--- src/rtl/usart_rx_buffered.sv ---
// rtl/usart_rx_buffered.sv - 8N1 serial receiver with a first-word-fall-through receive FIFO
// Mid-bit sampling from a latched bit period; the byte is pushed on a high stop sample.
module usart_rx_buffered #(
   parameter int FIFO_DEPTH = 4
) (
   input  logic        clock,
   input  logic        reset,
   input  logic [11:0] clocks_per_bit,
   input  logic        rx_pin,
   output logic [7:0]  data_out,
   output logic        data_valid,
   input  logic        data_ready,
   output logic        framing_error,
   output logic        overrun,
   output logic        busy
);

   localparam int AW = $clog2(FIFO_DEPTH);

   typedef enum logic [2:0] {IDLE, START, DATA, STOP, WAIT_HIGH} state_t;

   state_t      state_q;
   logic        rx_meta_q, rx_sync_q;
   logic [11:0] cpb_q, cnt_q;
   logic [2:0]  bit_cnt_q;
   logic [7:0]  shift_q;
   logic        framing_error_q, overrun_q;

   logic [7:0]  mem_q [FIFO_DEPTH];
   logic [AW-1:0] wr_ptr_q, rd_ptr_q;
   logic [AW:0]   count_q;

   logic stop_sample, push, pop, full, accept;

   assign stop_sample = (state_q == STOP) && (cnt_q == cpb_q - 12'd1);
   assign push        = stop_sample && rx_sync_q;
   assign data_valid  = (count_q != '0);
   assign pop         = data_valid && data_ready;
   assign full        = (count_q == (AW+1)'(FIFO_DEPTH));
   // A full FIFO still takes the byte when the head leaves in the same cycle.
   assign accept      = push && (!full || pop);

   assign data_out      = data_valid ? mem_q[rd_ptr_q] : 8'h00;
   assign framing_error = framing_error_q;
   assign overrun       = overrun_q;
   assign busy          = (state_q != IDLE);

   always_ff @(posedge clock) begin
      if (reset) begin
         state_q         <= IDLE;
         rx_meta_q       <= 1'b1;
         rx_sync_q       <= 1'b1;
         cpb_q           <= 12'd0;
         cnt_q           <= 12'd0;
         bit_cnt_q       <= 3'd0;
         shift_q         <= 8'h00;
         framing_error_q <= 1'b0;
      end else begin
         rx_meta_q       <= rx_pin;
         rx_sync_q       <= rx_meta_q;
         framing_error_q <= 1'b0;
         case (state_q)
            IDLE: begin
               if (!rx_sync_q) begin
                  state_q   <= START;
                  cpb_q     <= clocks_per_bit;
                  cnt_q     <= 12'd0;
                  bit_cnt_q <= 3'd0;
               end
            end
            START: begin
               if (cnt_q == (cpb_q >> 1) - 12'd1) begin
                  cnt_q   <= 12'd0;
                  state_q <= rx_sync_q ? IDLE : DATA;
               end else begin
                  cnt_q <= cnt_q + 12'd1;
               end
            end
            DATA: begin
               if (cnt_q == cpb_q - 12'd1) begin
                  cnt_q     <= 12'd0;
                  shift_q   <= {rx_sync_q, shift_q[7:1]};
                  bit_cnt_q <= bit_cnt_q + 3'd1;
                  if (bit_cnt_q == 3'd7) begin
                     state_q <= STOP;
                  end
               end else begin
                  cnt_q <= cnt_q + 12'd1;
               end
            end
            STOP: begin
               if (stop_sample) begin
                  cnt_q <= 12'd0;
                  if (rx_sync_q) begin
                     state_q <= IDLE;
                  end else begin
                     framing_error_q <= 1'b1;
                     state_q         <= WAIT_HIGH;
                  end
               end else begin
                  cnt_q <= cnt_q + 12'd1;
               end
            end
            WAIT_HIGH: begin
               if (rx_sync_q) begin
                  state_q <= IDLE;
               end
            end
            default: state_q <= IDLE;
         endcase
      end
   end

   always_ff @(posedge clock) begin
      if (reset) begin
         wr_ptr_q  <= '0;
         rd_ptr_q  <= '0;
         count_q   <= '0;
         overrun_q <= 1'b0;
      end else begin
         overrun_q <= push && full && !pop;
         if (accept) begin
            wr_ptr_q <= wr_ptr_q + 1'b1;
         end
         if (pop) begin
            rd_ptr_q <= rd_ptr_q + 1'b1;
         end
         case ({accept, pop})
            2'b10:   count_q <= count_q + 1'b1;
            2'b01:   count_q <= count_q - 1'b1;
            default: count_q <= count_q;
         endcase
      end
   end

   always_ff @(posedge clock) begin
      if (!reset && accept) begin
         mem_q[wr_ptr_q] <= shift_q;
      end
   end

endmodule
--- config.mk ---
export PLATFORM = asap7
export DESIGN_NAME = usart_rx_buffered
export DESIGN_NICKNAME = d
export VERILOG_FILES = /design/src/rtl/usart_rx_buffered.sv
export SDC_FILE = /design/constraint.sdc
export NUM_CORES = 1
export LEC_CHECK = 0
export BUFFER_PORTS_ARGS = -buffer_cell BUFx2_ASAP7_75t_R
export CAP_MARGIN = 40
export CORE_MARGIN = 2
export CORE_UTILIZATION = 40
export CORNER = BC
export CTS_CLUSTER_DIAMETER = 15
export DETAILED_ROUTE_END_ITERATION = 10
export HOLD_SLACK_MARGIN = 10.0
export PLACE_DENSITY = 0.64
export SYNTH_ARGS = -nofsm -noshare
export SYNTH_HDL_FRONTEND = slang
export SYNTH_SLANG_ARGS = --single-unit
export TNS_END_PERCENT = 1
--- constraint.sdc ---
# times in ps, capacitances in fF
create_clock -name clock -period 440 [get_ports clock]
set_input_delay 44 -clock clock [delete_from_list [all_inputs] [get_ports clock]]
set_output_delay 44 -clock clock [all_outputs]
set_load 5 [all_outputs]
==> results of run 1 <==
-- cell families (layout without fill, tap and decap cells) --
logic type                after synthesis  in the layout
and+or+nand+nor                       207            207
DFF                                    83             83
AOI/OAI and AO/OA                     129            129
xor gates and xnor gates               33             33
buffers and inverters                 100            110
-- cell type report --
class	count	area [µm²]
clock inverters	3	0.467
inverters	59	2.60
repair buffers	36	2.83
multi-input cells	369	39.5
fillers	826	97.8
flip-flops and latches	83	24.2
clock buffers	12	1.30
well taps	96	2.80
-- sequential cells by signal (all words and copies together) (netlist names), 2 cells and up, named ones only --
name	flops
state_q	3
count_q	3
cpb_q	12
bit_cnt_q	3
shift_q	8
mem_q	32
wr_ptr_q	2
rd_ptr_q	2
cnt_q	12
-- synthesized netlist by cell type, types with 2 or more instances --
library cell	count
INVx1	58
OA21x2	45
OR5x1	8
BUFx2	20
AOI211x1	2
OA211x2	43
DFFHQNx1	83
BUFx12f	4
XNOR2x2	17
AND2x2	12
AND3x1	30
AOI21x1	6
NAND2x1	86
AO211x2	2
AO32x1	2
AO21x1	12
OAI21x1	10
OR4x1	5
AOI22x1	3
XNOR2x1	3
OR2x2	12
AND5x1	4
BUFx3	4
AND4x1	16
XOR2x2	13
OR3x1	15
NAND3x1	5
BUFx6f	12
NOR2x1	11
-- path summary, 6_finish.rpt --
path	startpoint	end	slack (ps)	depth (start not counted)
hold / removal	clocks_per_bit[8]	cpb_q[8]	15	2
hold reg to reg	rx_meta_q	rx_sync_q	31	1
setup / recovery	cpb_q[2]	mem_q[3][0]	82	8
setup reg to reg	cpb_q[2]	mem_q[3][0]	82	8
-- routing by layer --
metal / GRT usage / vias to the layer above
M4: 0.0163 / 25
M1: - / 1884
M7: 0 / -
M3: 0.0913 / 152
M6: 0 / 0
M5: 0.0167 / 0
M2: 0.125 / 2459
-- worst register-to-register path, delay by kind of cell (launching register included) --
family | cells | stage delay (ps)
xor+xnor | 1 | 26
flops | 1 | 72
simple gates | 4 | 202
buf+inv | 1 | 13
compound gates | 2 | 39
-- power by group through the flow --
stage / Clock, mW / Combinational (mW) / Sequential [mW]
after floorplan: 0 / 0.237 / 0.328
after global placement: 0 / 0.250 / 0.345
after detailed placement: 0 / 0.254 / 0.343
after CTS: 0.177 / 0.255 / 0.332
after global routing: 0.187 / 0.267 / 0.334
final: 0.173 / 0.254 / 0.332
-- timing repair --
action                                  in CTS  in global routing
hold buffers                                 1                  6
endpoints found under the setup margin       0                  0
endpoints found under the hold margin        1                  6
setup buffers                                0                  0
==> flow_metrics.env, run 1 <==
export IMPL_fin_util=0.430
export IMPL_final_nets=574
export IMPL_synth_comb_area_leader="simple AND/OR/NAND/NOR gates"
export IMPL_path_delay_family="simple AND/OR/NAND/NOR gates"
export IMPL_place_ws_ps=80.3
export IMPL_placed_area_um2=71.4
export IMPL_num_rows=48
export IMPL_post_drt_wl_per_cell_um=1.90
export IMPL_power_mw=0.760
export IMPL_critPathBufInv=1
export IMPL_clk_pin_slew_ps=18
export IMPL_yosysWarnings=1
export IMPL_fmax_mhz=2790
export IMPL_dieArea_um2=300
export IMPL_fin_area_um2=73.6
export IMPL_num_vias=4520
export IMPL_crit_path_end_kind="flop"
export IMPL_ys_flop_type="DFFHQNx1"
export IMPL_fin_crit_ps=358
export IMPL_hold_viol=0
export IMPL_synth_distinct_cells=38
export IMPL_syn_avg_cell_area_um2=0.129
export IMPL_pwr_share_seq=0.437
export IMPL_gp_congestion=0.538
export IMPL_cts_inserted_buffers=9
export IMPL_start_util=0.414
export IMPL_timing_slew_headroom=0.520
export IMPL_tns_ps=0
export IMPL_status="finished, final reports clean"
export IMPL_highest_layer="M5"
export IMPL_rsz0062_at_grt="no"
export IMPL_core_area_um2=171
export IMPL_overflow=0
export IMPL_crit_type="flop to flop"
export IMPL_arrival_ps=399
export IMPL_ys_async_sr_fraction=0
export IMPL_wl_m3_um=564
export IMPL_power_switching_mw=0.252
export IMPL_fin_ws_ps=82.0
export IMPL_ioPinCount=28
export IMPL_post_synth_top_area_cell="DFFHQNx1"
export IMPL_area_growth_pct=3.76
export IMPL_clock_sinks=83
export IMPL_switching_share=0.332
export IMPL_synth_xor_area_frac=0.0752
export IMPL_grt_usage=0.0510
export IMPL_final_cells=658
export IMPL_grt_pass1_vias=4128
export IMPL_crit_path_cell_trace="AND4x1, XNOR2x1, INVx1, AO211x2, OR5x1, OR5x1, NAND2x1, OA21x2"
export IMPL_wl_m2_um=586
export IMPL_antennaDiodeCount=0
export IMPL_mostFrequentLayoutCells="NAND2x1 (86), DFFHQNx1 (83), INVx1 (58)"
export IMPL_drt_iter0_markers=136
export IMPL_clock_root_buffer="BUFx4"
export IMPL_drtAntennaViolNets=0
export IMPL_postSynthCellCount=552
export IMPL_grt_max_degree=35
export IMPL_port_buffers=27
export IMPL_cts_max_level=3
export IMPL_cts_buffer_depth=2
export IMPL_skew_ps=3.68
export IMPL_cpPeakStageDelay_ps=75
export IMPL_min_period_over_period=0.814
export IMPL_drive_gt1_frac=0.359
export IMPL_vias_per_cell=6.87
export IMPL_power_density_mw_per_mm2=10300
export IMPL_worst_pin_slew_ps=154
export IMPL_setup_viol=0
export IMPL_max_cap_viol_count=0
export IMPL_chipWidth_um=17.3
export IMPL_min_path_type="input pin to flop"
export IMPL_tritoncts="built"
export IMPL_synthTopCellsByArea="DFFHQNx1 (34%), NAND2x1 (11%), OA211x2 (7.1%)"
export IMPL_cp_slowest_cell="OR5x1"
export IMPL_synth_compound_area_share=0.206
export IMPL_power_frac_comb=0.335
export IMPL_ys_seq_elements=83
export IMPL_seq_area_frac_synth=0.341
export IMPL_whs_ps=15.1
export IMPL_cpMostUsedCell="OR5x1"
export IMPL_final_common_cell="NAND2x1"
export IMPL_dpl_cell_count=636
export IMPL_syn_nets=568
export IMPL_wl_m4_um=75
export IMPL_slew_viol_final=0
export IMPL_internal_power_mw=0.508
export IMPL_dr_pass1_iters=4
export IMPL_hpwl_um=919
export IMPL_grt_first_pass_wirelength_um=2010
export IMPL_yosysTopAreaCellShare=0.341
export IMPL_synthAdderAreaFrac=0
export IMPL_die_y_um=17.3
export IMPL_start_kind="flop"
export IMPL_cts_resized=0
export IMPL_leakagePower_nw=46.9
export IMPL_path_max_fanout=16
export IMPL_drc=0
export IMPL_peakVddDrop_mv=2.20
export IMPL_critPathRequiredTime_ps=481
export IMPL_power_frac_clock=0.228
export IMPL_yosys_area_share_simple=0.275
export IMPL_clk_latency_ps=49
export IMPL_synth_area_um2=71.0
export IMPL_routed_wl_um=1250
Note: power is estimated with default switching activity, not from simulation.
==> run 2: changes to the inputs <==
- ABC_AREA: default -> 1
- clock period: 440 -> 380 ps (I/O delays scaled with it)
==> flow_metrics.env, run 2 <==
export IMPL_clk_latency_ps=48
export IMPL_postSynthCellCount=589
export IMPL_power_mw=0.953
export IMPL_crit_path_end_kind="flop"
export IMPL_hpwl_um=1030
export IMPL_regMostFlops="mem_q"
export IMPL_timing_slew_headroom=0.655
export IMPL_ys_seq_elements=83
export IMPL_start_util=0.415
export IMPL_clock_sinks=83
export IMPL_fin_ws_ps=40.3
export IMPL_peakVddDrop_mv=3.43
export IMPL_port_buffers=27
export IMPL_rsz0062_at_grt="no"
export IMPL_fill_cells=891
export IMPL_ys_async_sr_fraction=0
export IMPL_drtAntennaViolNets=0
export IMPL_max_cap_viol_count=0
export IMPL_syn_avg_cell_area_um2=0.126
export IMPL_cp_slowest_cell="DFFHQNx1"
export IMPL_min_path_type="input pin to flop"
export IMPL_ys_flop_type="DFFHQNx1"
export IMPL_cpMostUsedCell="NAND2x1"
export IMPL_drive_gt1_frac=0.283
export IMPL_synthTopCellsByArea="DFFHQNx1 (33%), AO21x1 (7.4%), NAND2x1 (6.8%)"
export IMPL_start_kind="flop"
export IMPL_critPathRequiredTime_ps=417
export IMPL_arrival_ps=376
export IMPL_grt_usage=0.0546
export IMPL_mostFrequentLayoutCells="DFFHQNx1 (83), INVx1 (75), AO21x1 (63)"
export IMPL_cpPeakStageDelay_ps=63
export IMPL_yosysWarnings=1
export IMPL_path_max_fanout=16
export IMPL_hold_viol=0
export IMPL_cts_resized=0
export IMPL_min_period_over_period=0.894
export IMPL_cts_setup_buffers=0
export IMPL_clk_pin_slew_ps=20
export IMPL_cts_inserted_buffers=9
export IMPL_dieArea_um2=311
export IMPL_seq_area_frac_synth=0.326
export IMPL_num_vias=4677
export IMPL_dr_pass1_iters=3
export IMPL_overflow=0
export IMPL_area_growth_pct=8.14
export IMPL_grt_first_pass_wirelength_um=2180
export IMPL_final_nets=635
export IMPL_gp_congestion=0.557
export IMPL_final_common_cell="DFFHQNx1"
export IMPL_vias_per_cell=6.49
export IMPL_clock_root_buffer="BUFx4"
export IMPL_core_area_um2=179
export IMPL_skew_ps=3.31
export IMPL_synth_most_common_cell="DFFHQNx1"
export IMPL_crit_path_cell_trace="NAND2x2, NOR2x1, NAND2x1, XOR2x2, NAND2x1, NOR2x1, NAND2x1, NOR2x2, NAND2x2, NOR2x2, NAND3x2, NAND2x1, OAI21x1"
export IMPL_cts_buffer_depth=2
export IMPL_ys_top_cells_by_count="DFFHQNx1 (83), INVx1 (75), AO21x1 (63), NAND2x1 (58), NOR2x1 (58)"
export IMPL_antennaDiodeCount=0
export IMPL_fin_crit_ps=340
export IMPL_r2r_slack_ps=40
export IMPL_grt_pass1_vias=4440
export IMPL_routed_wl_um=1340
export IMPL_cts_max_level=3
export IMPL_syn_nets=605
export IMPL_whs_ps=13.7
export IMPL_critPathBufInv=0
export IMPL_synth_distinct_cells=32
export IMPL_reg_largest_list="mem_q (32), cnt_q (12), cpb_q (12)"
export IMPL_place_ws_ps=46.3
export IMPL_slew_viol_final=0
export IMPL_synth_area_um2=74.3
export IMPL_largest_reg_flops=32
export IMPL_power_density_mw_per_mm2=11900
export IMPL_num_rows=49
export IMPL_ctsHoldBuffers=13
export IMPL_tritoncts="built"
export IMPL_grt_max_degree=33
export IMPL_post_synth_top_area_cell="DFFHQNx1"
export IMPL_drc=0
export IMPL_yosysTopAreaCellShare=0.326
export IMPL_leakagePower_nw=51.9
export IMPL_tns_ps=0
export IMPL_crit_type="flop to flop"
export IMPL_post_drt_wl_per_cell_um=1.86
export IMPL_worst_pin_slew_ps=110
export IMPL_fmax_mhz=2940
export IMPL_chipWidth_um=17.6
export IMPL_ioPinCount=28
export IMPL_die_y_um=17.6
export IMPL_status="finished, final reports clean"
export IMPL_path_delay_family="simple AND/OR/NAND/NOR gates"
export IMPL_drt_iter0_markers=124
export IMPL_setup_viol=0
==> run 2: changes by cell type after synthesis, sizes merged, moves of 11 or more <==
| cell | previous run | this run |
|---|---|---|
| NAND2 | 87 | 66 |
| INV | 59 | 79 |
| AOI21 | 6 | 20 |
| AND3 | 31 | 17 |
| AND4 | 16 | 2 |
| OAI21 | 10 | 41 |
| OR3 | 15 | 1 |
| XOR2 | 13 | 30 |
| BUF | 41 | 24 |
| AO21 | 13 | 63 |
| OR2 | 12 | 1 |
| NOR2 | 11 | 64 |
| NAND3 | 5 | 24 |
| OA211 | 43 | 7 |
==> run 2: final timing paths <==
path                     start     endpoint  depth (start not counted)
max reg2reg           cpb_q[1]  mem_q[0][6]                         13
max                   cpb_q[1]  mem_q[0][6]                         13
min reg2reg          rx_meta_q    rx_sync_q                          1
min          clocks_per_bit[4]     cpb_q[4]                          3
==> run 2: area by class of cell <==
class,count,area (µm²),share of cell area
clock buffer,14,2.06,0.0256
sequential,83,24.2,0.301
tap,98,2.86,0.0356
clock inverter,1,0.117,0.00145
timing repair buffer,43,3.18,0.0395
inverter,79,3.53,0.0439
multi-input combinational,403,44.4,0.553
==> run 2: worst min-delay path, stage by stage <==
cell and delay, ps:
BUFx2 10, BUFx2 12, OA21x2 15
==> run 2: metal layers <==
metal	GRT usage	wire [µm]
M6	0	0
M3	0.106	638
M2	0.131	596
M5	0.0148	25
M4	0.0125	78
M7	0	0
==> run 2: cells by family after synthesis <==
group,synth area share
and+or+nand+nor,0.275
AOI/OAI and AO/OA,0.236
buffers and inverters,0.0765
DFF,0.326
xor gates and xnor gates,0.0865
==> run 2: power by group <==
part	leakage (nW)	internal, mW	switching (mW)
Combinational	37.1	0.131	0.186
Sequential	12.9	0.351	0.0246
Clock	1.87	0.142	0.120
Total	51.9	0.623	0.330
==> run 2: metrics by stage <==
step / util / cell area (µm²) / std cells
after floorplan: - / 74.3 / 589
after global placement: 0.431 / 77.3 / 693
after detailed placement: 0.431 / 77.3 / 693
after CTS: 0.448 / 80.4 / 721
after global routing: 0.448 / 80.4 / 721
final: 0.448 / 80.4 / 721
==> run 3: changes to the inputs <==
- BUFFER_PORTS_ARGS: -buffer_cell BUFx2_ASAP7_75t_R -> -buffer_cell BUFx3_ASAP7_75t_R
==> flow_metrics.env, run 3 (synthesis gave the netlist of run 2 again) <==
export IMPL_status="finished, final reports clean"
export IMPL_mostFrequentLayoutCells="DFFHQNx1 (83), INVx1 (75), AO21x1 (63)"
export IMPL_reg_largest_list="mem_q (32), cnt_q (12), cpb_q (12)"
export IMPL_clock_root_buffer="BUFx4"
export IMPL_grt_pass1_vias=4488
export IMPL_pwr_share_seq=0.402
export IMPL_overflow=0
export IMPL_die_y_um=17.6
export IMPL_power_switching_mw=0.336
export IMPL_internal_power_mw=0.597
export IMPL_grt_first_pass_wirelength_um=2170
export IMPL_ioPinCount=28
export IMPL_start_util=0.415
export IMPL_wl_m3_um=631
export IMPL_regMostFlops="mem_q"
export IMPL_timing_slew_headroom=0.655
export IMPL_r2r_slack_ps=43
export IMPL_port_buffers=27
export IMPL_dieArea_um2=311
export IMPL_peakVddDrop_mv=2.86
export IMPL_setup_viol=0
export IMPL_grt_usage=0.0541
export IMPL_crit_type="flop to flop"
export IMPL_max_cap_viol_count=0
export IMPL_wl_m4_um=73
export IMPL_fill_cells=892
export IMPL_skew_ps=3.27
export IMPL_drt_iter0_markers=122
export IMPL_cts_inserted_buffers=9
export IMPL_fin_util=0.452
export IMPL_final_common_cell="DFFHQNx1"
export IMPL_largest_reg_flops=32
export IMPL_placed_area_um2=77.7
export IMPL_power_density_mw_per_mm2=11500
export IMPL_fin_crit_ps=337
export IMPL_core_area_um2=179
export IMPL_path_max_fanout=16
export IMPL_wl_m2_um=604
export IMPL_drtAntennaViolNets=0
export IMPL_power_frac_clock=0.249
export IMPL_chipWidth_um=17.6
export IMPL_rsz0062_at_grt="no"
export IMPL_arrival_ps=374
export IMPL_num_vias=4704
export IMPL_num_rows=49
export IMPL_hpwl_um=1030
export IMPL_drive_gt1_frac=0.290
export IMPL_area_growth_pct=9.16
export IMPL_final_nets=641
export IMPL_highest_layer="M5"
export IMPL_fin_area_um2=81.1
export IMPL_clk_pin_slew_ps=20
export IMPL_slew_viol_final=0
export IMPL_hold_viol=0
export IMPL_whs_ps=13.7
export IMPL_min_period_over_period=0.888
export IMPL_dr_pass1_iters=3
export IMPL_grt_max_degree=33
export IMPL_tritoncts="built"
export IMPL_leakagePower_nw=52.5
export IMPL_routed_wl_um=1330
export IMPL_clock_sinks=83
export IMPL_worst_pin_slew_ps=110
export IMPL_min_path_type="input pin to flop"
export IMPL_post_drt_wl_per_cell_um=1.83
export IMPL_cts_max_level=3
export IMPL_crit_path_end_kind="flop"
export IMPL_cts_buffer_depth=2
export IMPL_vias_per_cell=6.46
export IMPL_gp_congestion=0.561
export IMPL_fmax_mhz=2960
export IMPL_switching_share=0.360
export IMPL_tns_ps=0
export IMPL_clk_latency_ps=49
export IMPL_critPathRequiredTime_ps=417
export IMPL_antennaDiodeCount=0
export IMPL_start_kind="flop"
export IMPL_power_frac_comb=0.348
export IMPL_drc=0
run 3: changes by cell type in the layout (fill, tap and decap cells not counted), sizes merged:
cell	change
BUF	+5
CKINVDC	+1
INV	+1
run 3: critical path, stage by stage (launching register included):
cell      delay, ps
DFFHQNx1         63
NAND2x2          28
NOR2x1           20
NAND2x1          24
XOR2x2           28
NAND2x1          11
NOR2x1           10
NAND2x1          17
NOR2x2           17
NAND2x2          12
NOR2x2           20
NAND3x2          43
NAND2x1          15
OAI21x1           8
run 3: per-stage QoR:
stage               power [mW]  std cells  setup WS, ps
floorplan                0.670        589          93.5
global placement         0.709        693          53.2
detailed placement       0.712        693          48.8
CTS                      0.937        722          43.6
global route             0.964        728          28.0
finish                   0.933        728          42.6
run 3: power by group through the flow:
stage	sequential [mW]	clock (mW)	combinational [mW]
floorplan	0.374	0	0.296
global placement	0.388	0	0.321
detailed placement	0.389	0	0.323
CTS	0.375	0.236	0.326
global route	0.377	0.245	0.342
finish	0.375	0.233	0.325
run 3: final timing paths:
path	startpoint	to	depth (start not counted)
worst max register to register	cpb_q[1]	mem_q[0][3]	13
worst min register to register	rx_meta_q	rx_sync_q	1
worst min-delay path	clocks_per_bit[3]	cpb_q[3]	3
worst max-delay path	cpb_q[1]	mem_q[0][3]	13
run 3: final cells by class:
type	count	area [µm²]	share of cell area
multi-input combinational	403	44.4	0.548
inverter	79	3.53	0.0435
timing repair buffer	49	4.01	0.0494
sequential	83	24.2	0.298
clock buffer	13	1.57	0.0194
clock inverter	3	0.525	0.00647
tap	98	2.86	0.0352
run 3: routing by layer:
layer  global-route usage  vias up
M1                      -     1967
M2                  0.132     2569
M3                  0.103      143
M4                 0.0161       25
M5                 0.0117        0
M6                      0        0
M7                      0        -
run 3: repair_timing:
item | 4_1_cts | 5_1_grt
hold buffers | 13 | 6
setup buffers | 0 | 0
endpoints found under the setup margin | 0 | 0
endpoints found under the hold margin | 13 | 6
resized for setup | 0 | 0
